File: src/rtl/div_128_64.sv
// Sequential restoring divider: 2*WIDTH-bit dividend / WIDTH-bit divisor,
// one quotient bit per clock, start/done handshake with error detection.
module div_128_64 #(
  parameter int WIDTH = 64
) (
  input  logic                 clk,
  input  logic                 rst_n,
  input  logic                 start,
  input  logic [2*WIDTH-1:0]   dividend,
  input  logic [WIDTH-1:0]     divisor,
  output logic                 busy,
  output logic                 done,
  output logic [WIDTH-1:0]     quotient,
  output logic [WIDTH-1:0]     remainder,
  output logic                 div_by_zero,
  output logic                 overflow
);

  localparam int CW = (WIDTH > 1) ? $clog2(WIDTH) : 1;

  typedef enum logic [1:0] {
    IDLE = 2'd0,
    CALC = 2'd1,
    DONE = 2'd2
  } state_e;

  state_e           state_q, state_d;
  logic [WIDTH-1:0] rem_q, rem_d;
  logic [WIDTH-1:0] quo_q, quo_d;
  logic [WIDTH-1:0] dvs_q, dvs_d;
  logic [CW-1:0]    cnt_q, cnt_d;
  logic             busy_q, busy_d;
  logic             done_q, done_d;
  logic             dbz_q, dbz_d;
  logic             ovf_q, ovf_d;

  logic [WIDTH:0]   shift_s;
  logic             ge_s;
  logic [WIDTH-1:0] dvd_hi_s, dvd_lo_s;

  // One restoring step: shift {R,Q} left, subtract divisor when it fits.
  always_comb begin
    dvd_hi_s = dividend[2*WIDTH-1:WIDTH];
    dvd_lo_s = dividend[WIDTH-1:0];
    shift_s  = {rem_q, quo_q[WIDTH-1]};
    ge_s     = (shift_s >= {1'b0, dvs_q});
  end

  // Next-state and datapath update for IDLE/CALC/DONE.
  always_comb begin
    state_d = state_q;
    rem_d   = rem_q;
    quo_d   = quo_q;
    dvs_d   = dvs_q;
    cnt_d   = cnt_q;
    busy_d  = 1'b0;
    done_d  = 1'b0;
    dbz_d   = dbz_q;
    ovf_d   = ovf_q;
    case (state_q)
      IDLE, DONE: begin
        if (start) begin
          dvs_d = divisor;
          cnt_d = {CW{1'b0}};
          if (divisor == {WIDTH{1'b0}}) begin
            state_d = DONE;
            done_d  = 1'b1;
            quo_d   = {WIDTH{1'b1}};
            rem_d   = dvd_lo_s;
            dbz_d   = 1'b1;
            ovf_d   = 1'b0;
          end else if (dvd_hi_s >= divisor) begin
            // Quotient would need more than WIDTH bits.
            state_d = DONE;
            done_d  = 1'b1;
            quo_d   = {WIDTH{1'b1}};
            rem_d   = {WIDTH{1'b0}};
            dbz_d   = 1'b0;
            ovf_d   = 1'b1;
          end else begin
            state_d = CALC;
            busy_d  = 1'b1;
            rem_d   = dvd_hi_s;
            quo_d   = dvd_lo_s;
            dbz_d   = 1'b0;
            ovf_d   = 1'b0;
          end
        end else begin
          state_d = IDLE;
        end
      end
      CALC: begin
        // The true difference is below the divisor, so WIDTH bits suffice.
        if (ge_s) begin
          rem_d = shift_s[WIDTH-1:0] - dvs_q;
          quo_d = {quo_q[WIDTH-2:0], 1'b1};
        end else begin
          rem_d = shift_s[WIDTH-1:0];
          quo_d = {quo_q[WIDTH-2:0], 1'b0};
        end
        cnt_d = cnt_q + CW'(1);
        if (cnt_q == CW'(WIDTH - 1)) begin
          state_d = DONE;
          done_d  = 1'b1;
        end else begin
          busy_d  = 1'b1;
        end
      end
      default: begin
        state_d = IDLE;
      end
    endcase
  end

  // State and datapath registers.
  always_ff @(posedge clk or negedge rst_n) begin
    if (!rst_n) begin
      state_q <= IDLE;
      rem_q   <= {WIDTH{1'b0}};
      quo_q   <= {WIDTH{1'b0}};
      dvs_q   <= {WIDTH{1'b0}};
      cnt_q   <= {CW{1'b0}};
      busy_q  <= 1'b0;
      done_q  <= 1'b0;
      dbz_q   <= 1'b0;
      ovf_q   <= 1'b0;
    end else begin
      state_q <= state_d;
      rem_q   <= rem_d;
      quo_q   <= quo_d;
      dvs_q   <= dvs_d;
      cnt_q   <= cnt_d;
      busy_q  <= busy_d;
      done_q  <= done_d;
      dbz_q   <= dbz_d;
      ovf_q   <= ovf_d;
    end
  end

  assign busy        = busy_q;
  assign done        = done_q;
  assign quotient    = quo_q;
  assign remainder   = rem_q;
  assign div_by_zero = dbz_q;
  assign overflow    = ovf_q;

endmodule

File: config.mk
export PLATFORM = asap7
export DESIGN_NAME = div_128_64
export DESIGN_NICKNAME = d
export VERILOG_FILES = /design/src/rtl/div_128_64.sv
export SDC_FILE = /design/constraint.sdc
export NUM_CORES = 1
export LEC_CHECK = 0
export BUFFER_PORTS_ARGS = -buffer_cell BUFx2_ASAP7_75t_R
export CAP_MARGIN = 30
export CORE_MARGIN = 1.2
export CORE_UTILIZATION = 40
export CORNER = TC
export CTS_CLUSTER_DIAMETER = 20
export DETAILED_ROUTE_END_ITERATION = 6
export GPL_TIMING_DRIVEN = 0
export PLACE_DENSITY = 0.57
export SYNTH_ARGS = -nofsm -noshare
export SYNTH_HDL_FRONTEND = slang
export SYNTH_SLANG_ARGS = --single-unit
File: constraint.sdc
# times in ps, capacitances in fF
create_clock -name clk -period 760 [get_ports clk]
set_input_delay 38 -clock clk [delete_from_list [all_inputs] [get_ports clk]]
set_output_delay 38 -clock clk [all_outputs]
set_load 5 [all_outputs]
==> results.txt, run 1 <==
CTS buffer count = 15
Synthesized area per cell = 0.128 sq um
Diodes inserted = 0
R2r worst-path depth = 12
Share of cells above drive strength 1 = 0.441
RR Startpoint = quotient[63]
Crit path capture = remainder[46]
Main synth FF type = DFFASRHQNx1
Dpl ws = 253 ps
Initial core utilization = 0.404
Total power = 4.25 mW
Seq/Total Area, Yosys = 0.278
CP Launch Type = flip-flop
Dpl hpwl = 8800 microns
Class of the most critical setup path = reg2reg
RSZ-0062 raised after global routing = false
R2r endpoint = remainder[46]
Worst hold slack = 5.58 ps
Final ANT Viol Nets = 0
Relative slew slack = 0.439
Mapped Area = 278 sq um
Number of I/O port buffers = 326
CORE AREA = 689 sq um
Max Cap Viol = 0
Worst-path maximum fanout = 6
Htree depth = 1
Die Footprint = 828 sq um
Synth top cells by count = 246 x INVx1, 206 x AO21x1, 205 x AND2x2
TritonCTS clock tree = built
GRT Total Usage = 0.149
Post-route setup slack = 241 ps
Skew final = 9.40 ps
Hold Violations, Final = 0
Routed via count = 26400
TritonCTS sink count = 204
Drt total wl = 10700 microns
CP endpoint kind = flip-flop
DR WL M4 = 1460 microns
Post-Synthesis Cells = 2173
Pleak = 232 nW
Max clock buf depth = 3
Post-CTS Resized = 0
Critical Path AT = 581 ps
DRC Markers = 0
Global route overflow = 0
Worst slew pin tran = 180 ps
PD cells = 12700 nW/um^2
HP Class = in2reg
Worst endpoint required time = 822 ps
Final setup TNS = 0 ps
Dpl cell area = 320 sq um
Die height = 28.8 microns
Post-Layout Cell Count = 3118
Clk Latency, worst-skew pair = 87 ps
Worst setup path startpoint = quotient[63]
DRT M2 WL = 3790 microns
R2R Setup Slk = 241 ps
Worst-path clk slew = 16 ps
Finished Cell Area = 336 sq um
M3 Wirelength = 4910 microns
Total Nets Final = 3065
Vias/cell = 8.47
First-pass GRT wire length = 14900 microns
Peak VDD IR = 3.94 mV
Post-synthesis async set-or-reset flop share = 1.00
WL/cell = 3.44 microns
Final Slew Violations = 0
Number of global-route vias before repair = 23000
Area Overhead vs Synth = 20.6%
Synth area leader = DFFASRHQNx1
Final period util = 0.683
Core Rows = 97
Flop and latch count out of synthesis = 204
Final Util = 0.487
Post-synthesis cell type count = 48
Die width = 28.8 microns
Drt initial violations = 767
Root buf cell = BUFx8
GP Congestion = 0.644
Max Clk Rate = 1930 MHz
Largest net degree at the start of global routing = 61
Pre-Repair DR Iteration Count = 5
Ports = 327
Final setup viols = 0
Placed cells = 2948
Synth warnings = 1
Min Tclk post-route = 519 ps
Status = finished, final reports clean
Count leader, synth = INVx1
Top post-synthesis cells by area = DFFASRHQNx1 28%, AO221x1 8.4%, XNOR2x2 7.3%
Top cell type's share of synthesized area = 0.278
==> area by class of cell <==
type	count	area, sq um
tie cells	204	8.92
repair buffers	476	35.9
flip-flops and latches	204	77.3
multi-input cells	1589	180
clock buffers	20	5.28
inverters	267	12.0
plain buffers	112	8.73
fillers	3981	353
clock inverters	3	0.233
well taps	243	7.09
==> state kept, by name (all words and copies together), names as in the netlist <==
name / count
dvs_q: 64
quotient: 64
remainder: 64
cnt_q: 6
state_q: 2
busy: 1
div_by_zero: 1
done: 1
overflow: 1
==> placed cells by master, fill, tap and decap left out, types with 8 or more instances in the layout <==
cell type	n
AOI21x1	25
OA211x2	74
INVx2	19
XNOR2x2	127
AND2x2	205
XOR2x2	18
AOI22x1	14
DFFASRHQNx1	204
AO31x2	9
OR5x1	11
MAJx2	28
INVx1	246
BUFx2	573
OAI21x1	75
AO22x1	31
BUFx6f	8
OR3x1	35
NAND2x1	52
AO221x1	160
OR2x2	21
BUFx16f	12
NOR2x1	106
OA31x2	13
AND4x1	20
OA21x2	125
XNOR2x1	34
AO21x1	206
AO32x1	22
AND3x1	119
OR4x1	17
TIEHIx1	204
==> logic make-up (layout without fill, tap and decap cells) <==
group           count (synthesis)  in the layout  synth area share
compound gates                783            783             0.335
simple gates                  598            598             0.194
buf+inv                       379            878            0.0745
flops                         204            204             0.278
xor+xnor                      179            179             0.105
fa+ha+maj                      29             29            0.0139
other cells                     1            204          0.000157
==> metal layers <==
layer | part of all wire | vias up | GRT usage
M1 | - | 8923 | -
M2 | 0.35 | 14800 | 0.343
M3 | 0.46 | 2323 | 0.292
M4 | 0.14 | 415 | 0.0519
M5 | 0.053 | 0 | 0.0444
M6 | 0 | 0 | 0
M7 | 0 | - | 0
==> power by group <==
group	switching (mW)	internal, mW
combinational	1.65	1.54
clock	0.124	0.146
sequential	0.217	0.565
==> critical path, stage by stage (launching register included) <==
cell and delay, ps:
DFFASRHQNx1 80, AND2x2 33, FAx1 28, MAJx2 39, OA211x2 38, OA21x2 33, OA211x2 36, OR4x1 43
OA211x2 46, AO221x1 41, XNOR2x1 30, NAND3x1 23, AO31x2 23
==> how the worst min path moves through the flow <==
stage / start / to / slack [ps] / cells after the start
2_1_floorplan: rst_n / busy / 17 / 0
3_3_place_gp: overflow / overflow / 57 / 1
3_5_place_dp: rst_n / dvs_q[54] / 41 / 1
4_1_cts: divisor[18] / dvs_q[18] / 0.1 / 3
5_1_grt: divisor[56] / dvs_q[56] / 0.2 / 3
6_report: divisor[56] / dvs_q[56] / 6 / 3
==> timing repair <==
action | 4_1_cts | 5_1_grt
hold endpoints to repair | 164 | 0
hold buffers | 147 | 0
setup buffers | 0 | 0
Note: power is estimated with default switching activity, not from simulation.
==> run 2, diff against run 1 <==
--- a/config.mk
+++ b/config.mk
@@ -5,6 +5,7 @@
 export SDC_FILE = /design/constraint.sdc
 export NUM_CORES = 1
 export LEC_CHECK = 0
+export ABC_AREA = 1
 export BUFFER_PORTS_ARGS = -buffer_cell BUFx2_ASAP7_75t_R
 export CAP_MARGIN = 30
 export CORE_MARGIN = 1.2
@@ -13,7 +14,7 @@
 export CTS_CLUSTER_DIAMETER = 20
 export DETAILED_ROUTE_END_ITERATION = 6
 export GPL_TIMING_DRIVEN = 0
-export PLACE_DENSITY = 0.57
+export PLACE_DENSITY = 0.56
 export SYNTH_ARGS = -nofsm -noshare
 export SYNTH_HDL_FRONTEND = slang
 export SYNTH_SLANG_ARGS = --single-unit
==> constraint.sdc (replaced) <==
# times in ps, capacitances in fF
create_clock -name clk -period 496 [get_ports clk]
set_input_delay 24.8 -clock clk [delete_from_list [all_inputs] [get_ports clk]]
set_output_delay 24.8 -clock clk [all_outputs]
set_load 5 [all_outputs]
==> run 2 against run 1 <==
Compared with the run above: maximum frequency is 7.9% higher; cell count rose by 30%; largest power group is now clock; combinational power down 94%; critical path type unchanged; critical endpoint is now remainder[51].
==> results.txt, run 2 <==
Status = finished, final reports clean
Critical Path AT = 551 ps (-31 ps)
Initial core utilization = 0.406 (+0.00133)
TritonCTS clock tree = built
GP Congestion = 0.633 (-1.7%)
CTS buffer count = 15 (unchanged)
Mapped Area = 322 sq um (+16%)
Die width = 30.8 microns (+7.0%)
Root buf cell = BUFx8
Routed via count = 28800 (+9.0%)
Final ANT Viol Nets = 0 (unchanged)
Top cell type's share of synthesized area = 0.240 (-0.0378)
PD cells = 2410 nW/um^2 (-81%)
Multi-input logic area = 214 sq um (+19%)
Dpl hpwl = 8800 microns (about the same)
Diodes inserted = 0 (unchanged)
Flop and latch count out of synthesis = 204 (unchanged)
Vias/cell = 7.09 (-16%)
Worst slew pin tran = 205 ps (+25.8 ps)
Peak VDD IR = 1.97 mV (-50%)
Number of I/O port buffers = 326 (unchanged)
Most frequent cells in the layout = 827 x BUFx2, 434 x INVx1, 349 x NAND2x1
Max Clk Rate = 2080 MHz (+7.9%)
Slowest stage delay, CP = 79 ps (about the same)
Final period util = 0.970 (+0.287)
Synthesized area per cell = 0.114 sq um (-11%)
Pleak = 407 nW (+76%)
DRT M2 WL = 4030 microns (+6.1%)
TritonCTS sink count = 204 (unchanged)
Min Tclk post-route = 481 ps (-37.9 ps)
Relative slew slack = 0.358 (-0.0807)
GRT Total Usage = 0.131 (-0.0177)
Class of the most critical setup path = reg2reg
Synth warnings = 1 (unchanged)
RSZ-0062 raised after global routing = false
Most common cell after layout, fill and taps aside = BUFx2
Drt total wl = 10600 microns (-1.3%)
Worst-path clk slew = 18 ps (+2 ps)
Synth area leader = DFFASRHQNx1
CP Cell Sequence = XNOR2x2, NAND2x1, NOR2x1, AND2x2, INVx1, NOR2x1, NAND2x1, OAI21x1, INVx1, NAND2x1, BUFx4f, NAND3x1, NAND2x1, AOI21x1, BUFx2
Synth top cells by count = 434 x INVx1, 351 x NAND2x1, 314 x NOR2x1
Pre-Repair DR Iteration Count = 4 (-1)
M3 Wirelength = 5310 microns (+8.3%)
Clk Latency, worst-skew pair = 89 ps (+2 ps)
Worst endpoint required time = 566 ps (-257 ps)
Die Footprint = 948 sq um (+14%)
Die height = 30.8 microns (+7.0%)
Count leader, synth = INVx1
Main synth FF type = DFFASRHQNx1
Post-Layout Cell Count = 4059 (+30%)
Max Cap Viol = 0 (unchanged)
Fillers = 4670 (+17%)
Share of cells above drive strength 1 = 0.362 (-0.0796)
Post-Synthesis Cells = 2838 (+31%)
First-pass GRT wire length = 15500 microns (+3.9%)
CP endpoint kind = flip-flop
WL/cell = 2.61 microns (-24%)
Skew final = 9.39 ps (-0.00693 ps)
Total Nets Final = 3985 (+30%)
Top post-synthesis cells by area = DFFASRHQNx1 24%, OAI21x1 9.6%, NAND2x1 9.5%
Ports = 327 (unchanged)
Hold Violations, Final = 0 (unchanged)
Global route overflow = 0 (unchanged)
Area Overhead vs Synth = 23.9%
Final setup viols = 0 (unchanged)
Final Slew Violations = 0 (unchanged)
HP Class = in2reg
Post-synthesis async set-or-reset flop share = 1.00 (unchanged)
Slowest cell on crit path = DFFASRHQNx1
Number of global-route vias before repair = 26200 (+14%)
Core Rows = 104 (+7.2%)
CP Launch Type = flip-flop
Drt initial violations = 396 (-48%)
Post-synthesis cell type count = 35 (-27%)
Cell repeated most along the worst path = NAND2x1
Largest net degree at the start of global routing = 64 (+4.9%)
Max clock buf depth = 3 (unchanged)
CORE AREA = 795 sq um (+15%)
Seq/Total Area, Yosys = 0.240 (-0.0378)
Placed cells = 3631 (+23%)
DR WL M4 = 955 microns (-34%)
Htree depth = 1 (unchanged)
Final setup TNS = 0 ps (unchanged)
DRC Markers = 0 (unchanged)
Register area = 77.3 sq um (unchanged)
Worst-path maximum fanout = 10 (+4)
## run 2: final timing paths
path	start	to	slack, ps	cells past startpoint
min in group asynchronous	rst_n	quotient[12]	23	5
setup reg to reg	dvs_q[30]	remainder[51]	15	15
setup / recovery	dvs_q[30]	remainder[51]	15	15
max in group asynchronous	rst_n	quotient[44]	326	6
hold reg to reg	quotient[0]	quotient[0]	68	1
hold / removal	dividend[40]	quotient[40]	5	4
## run 2: report_power, final
group	internal, mW	switching (mW)
sequential	0.340	0
combinational	0.0890	0.116
clock	0.211	0.206
total	0.640	0.322
## run 2: cells by family after synthesis
kind of cell | after synthesis | share of synthesized area
compound gates | 910 | 0.302
flops | 204 | 0.240
xor+xnor | 182 | 0.0906
buf+inv | 587 | 0.0952
other cells | 1 | 0.000136
simple gates | 930 | 0.262
fa+ha+maj | 24 | 0.0100
## run 2: layout make-up
cell class	instances	area share
plain buffers	140	0.0275
multi-input cells	2046	0.537
inverters	447	0.0495
clock inverters	9	0.00205
repair buffers	731	0.137
tie cells	204	0.0224
well taps	261	0.0191
flip-flops and latches	204	0.194
clock buffers	17	0.0119
## run 2: metal layers
metal / part of all wire / vias up / GRT usage
M7: 0 / - / 0
M6: 0 / 0 / 0
M5: 0.027 / 0 / 0.0233
M4: 0.090 / 229 / 0.0243
M3: 0.50 / 1722 / 0.281
M2: 0.38 / 16100 / 0.305
M1: - / 10700 / -
## run 2: timing repair
| item | in CTS | in global routing |
|---|---|---|
| hold endpoints to repair | 364 | 1 |
| hold buffers | 383 | 1 |
| setup buffers | 0 | 18 |
| resized for setup | 0 | 4 |
| setup endpoints to repair | 0 | 42 |
## run 2: worst max-delay path: cells and delay by family (launching register included)
family | cells | cell delay (ps)
XOR/XNOR | 1 | 48
AO/OA/AOI/OAI | 2 | 30
AND/OR/NAND/NOR | 8 | 202
buffers and inverters | 4 | 96
flip-flops | 1 | 79
## run 2: stage by stage
step           power [mW]  worst slack [ps]  hold WS [ps]   util  instance area (sq um)
3_5_place_dp        0.515              16.4          28.3  0.458                    364
4_1_cts             0.965              2.78       0.00355  0.500                    397
3_3_place_gp        0.513              17.3          53.5  0.456                    362
2_1_floorplan       0.444              84.9          3.64      -                    331
6_report            0.962              15.0          5.03  0.502                    399
5_1_grt             0.993              2.43         0.603  0.502                    399
==> run 3, diff against run 2 <==
--- a/config.mk
+++ b/config.mk
@@ -5,7 +5,6 @@
 export SDC_FILE = /design/constraint.sdc
 export NUM_CORES = 1
 export LEC_CHECK = 0
-export ABC_AREA = 1
 export BUFFER_PORTS_ARGS = -buffer_cell BUFx2_ASAP7_75t_R
 export CAP_MARGIN = 30
 export CORE_MARGIN = 1.2
@@ -14,7 +13,7 @@
 export CTS_CLUSTER_DIAMETER = 20
 export DETAILED_ROUTE_END_ITERATION = 6
 export GPL_TIMING_DRIVEN = 0
-export PLACE_DENSITY = 0.56
+export PLACE_DENSITY = 0.57
 export SYNTH_ARGS = -nofsm -noshare
 export SYNTH_HDL_FRONTEND = slang
 export SYNTH_SLANG_ARGS = --single-unit
==> run 3 against run 2 <==
Compared with the run above: worst hold slack worse by 2.5 ps; total power rose to 6.9 times the previous value; critical path depth is 2 lower; critical endpoint is now remainder[14].
==> results.txt, run 3 (synthesized netlist as in run 1, its figures left out) <==
Register area = 77.3 sq um (unchanged)
Root buf cell = BUFx8
Cell family with most CP delay = simple AND/OR/NAND/NOR gates
Diodes inserted = 0 (unchanged)
Min Tclk post-route = 496 ps (+14.7 ps)
Dpl hpwl = 8800 microns (about the same)
Drt initial violations = 809 (+100%)
CORE AREA = 689 sq um (-13%)
Cell repeated most along the worst path = AND2x2
Worst endpoint required time = 559 ps (-6 ps)
Placed cells = 2948 (-19%)
Most common cell after layout, fill and taps aside = BUFx2
Total Nets Final = 3200 (-20%)
Core Rows = 97 (-6.7%)
Critical Path AT = 559 ps (+8 ps)
Worst hold slack = 2.50 ps (-2.53 ps)
Worst slew pin tran = 184 ps (-21.4 ps)
Multi-input logic area = 180 sq um (-16%)
Worst-path clk slew = 17 ps (about the same)
Share of cells above drive strength 1 = 0.468 (+0.106)
Routed via count = 27200 (-5.6%)
Htree depth = 1 (unchanged)
Worst-path maximum fanout = 10 (unchanged)
Worst path bufs/invs = 2 (-2)
Status = finished, final reports clean
CP Launch Type = flip-flop
CP Cell Sequence = XNOR2x2, AND2x2, AND3x1, AND2x2, AND5x1, AO21x1, AO221x1, AO21x2, BUFx3, BUFx6f, AND2x2, XNOR2x1, OA21x2
First-pass GRT wire length = 15200 microns (-2.3%)
Pleak = 244 nW (-40%)
Max Cap Viol = 0 (unchanged)
WL/cell = 3.35 microns (+28%)
Final setup TNS = 0 ps (unchanged)
Drt total wl = 10900 microns (+2.9%)
Class of the most critical setup path = reg2reg
Max Clk Rate = 2020 MHz (-3.0%)
Vias/cell = 8.36 (+18%)
CTS buffer count = 15 (unchanged)
Final Slew Violations = 0 (unchanged)
Initial core utilization = 0.404 (-0.00133)
Largest net degree at the start of global routing = 61 (-4.7%)
Die width = 28.8 microns (-6.5%)
Max clock buf depth = 3 (unchanged)
Global route overflow = 0 (unchanged)
HP Class = in2reg
Clk Latency, worst-skew pair = 87 ps (-2 ps)
GRT Total Usage = 0.151 (+0.0197)
Peak VDD IR = 5.75 mV (+190%)
Skew final = 8.99 ps (-0.399 ps)
GP Congestion = 0.644 (+1.7%)
Ports = 327 (unchanged)
RSZ-0062 raised after global routing = false
Final ANT Viol Nets = 0 (unchanged)
Die height = 28.8 microns (-6.5%)
Hold Violations, Final = 0 (unchanged)
Post-Layout Cell Count = 3253 (-20%)
DRC Markers = 0 (unchanged)
Finished Cell Area = 347 sq um (-13%)
Number of global-route vias before repair = 23600 (-10%)
Area Overhead vs Synth = 24.5%
Die Footprint = 828 sq um (-13%)
Relative slew slack = 0.425 (+0.0667)
CP endpoint kind = flip-flop
Final setup viols = 0 (unchanged)
M3 Wirelength = 5030 microns (-5.4%)
Fillers = 3994 (-14%)
Pre-Repair DR Iteration Count = 5 (+1)
DRT M2 WL = 3780 microns (-6.2%)
TritonCTS sink count = 204 (unchanged)
TritonCTS clock tree = built
Slowest cell on crit path = DFFASRHQNx1
Final period util = 0.999 (+0.0297)
Number of I/O port buffers = 326 (unchanged)
PD cells = 19100 nW/um^2 (+690%)
Slowest stage delay, CP = 76 ps (-4 ps)
DR WL M4 = 1550 microns (+62%)
Dpl cell area = 320 sq um (-12%)
Most frequent cells in the layout = 662 x BUFx2, 244 x INVx1, 206 x AO21x1
## run 3: what timing repair did
| item | CTS | global route |
|---|---|---|
| pin swaps | 5 | 3 |
| endpoints found under the setup margin | 6 | 27 |
| hold buffers | 236 | 0 |
| setup buffers | 7 | 39 |
| endpoints found under the hold margin | 289 | 0 |
| gates resized for setup | 4 | 4 |
## run 3: final cells by class
class | instances | area share
Timing Repair Buffer | 611 | 0.134
Buffer | 112 | 0.0255
Multi-Input combinational cell | 1589 | 0.520
Clock inverter | 3 | 0.000673
Clock buffer | 20 | 0.0152
Inverter | 267 | 0.0347
Tap cell | 243 | 0.0204
Sequential cell | 204 | 0.223
Tie cell | 204 | 0.0257
## run 3: tightest hold or removal path: stages
cell and delay [ps]:
BUFx2 15, BUFx2 24, AND3x1 19, AO21x1 17
## run 3: worst paths after layout
path                       cells after the start  slack (ps)             to        start
setup / recovery                              13         0.3  remainder[14]    dvs_q[42]
max in group asynchronous                      6         329   remainder[8]        rst_n
min in group asynchronous                      5           7  remainder[55]        rst_n
hold reg to reg                                1          55    quotient[4]  quotient[3]
hold / removal                                 4           3      dvs_q[35]  divisor[35]
setup reg to reg                              13         0.3  remainder[14]    dvs_q[42]
## run 3: where the power goes
part           total [mW]  internal (mW)  switching (mW)
clock network       0.416          0.224           0.191
registers            1.17          0.866           0.307
logic                5.04           2.45            2.59
## run 3: through the flow
stage	power (mW)	setup slack [ps]	utilization
after floorplan	5.11	36.0	-
after global placement	6.00	-9.59	0.462
after detailed placement	6.02	-11.3	0.464
after CTS	6.50	0.254	0.498
after global routing	6.83	0.783	0.503
final	6.63	0.266	0.503
## run 3: metal layers
| layer | GRT usage | vias to the layer above |
|---|---|---|
| M4 | 0.0535 | 391 |
| M1 | - | 9193 |
| M3 | 0.295 | 2430 |
| M6 | 0 | 2 |
| M7 | 0 | - |
| M5 | 0.0456 | 4 |
| M2 | 0.346 | 15200 |
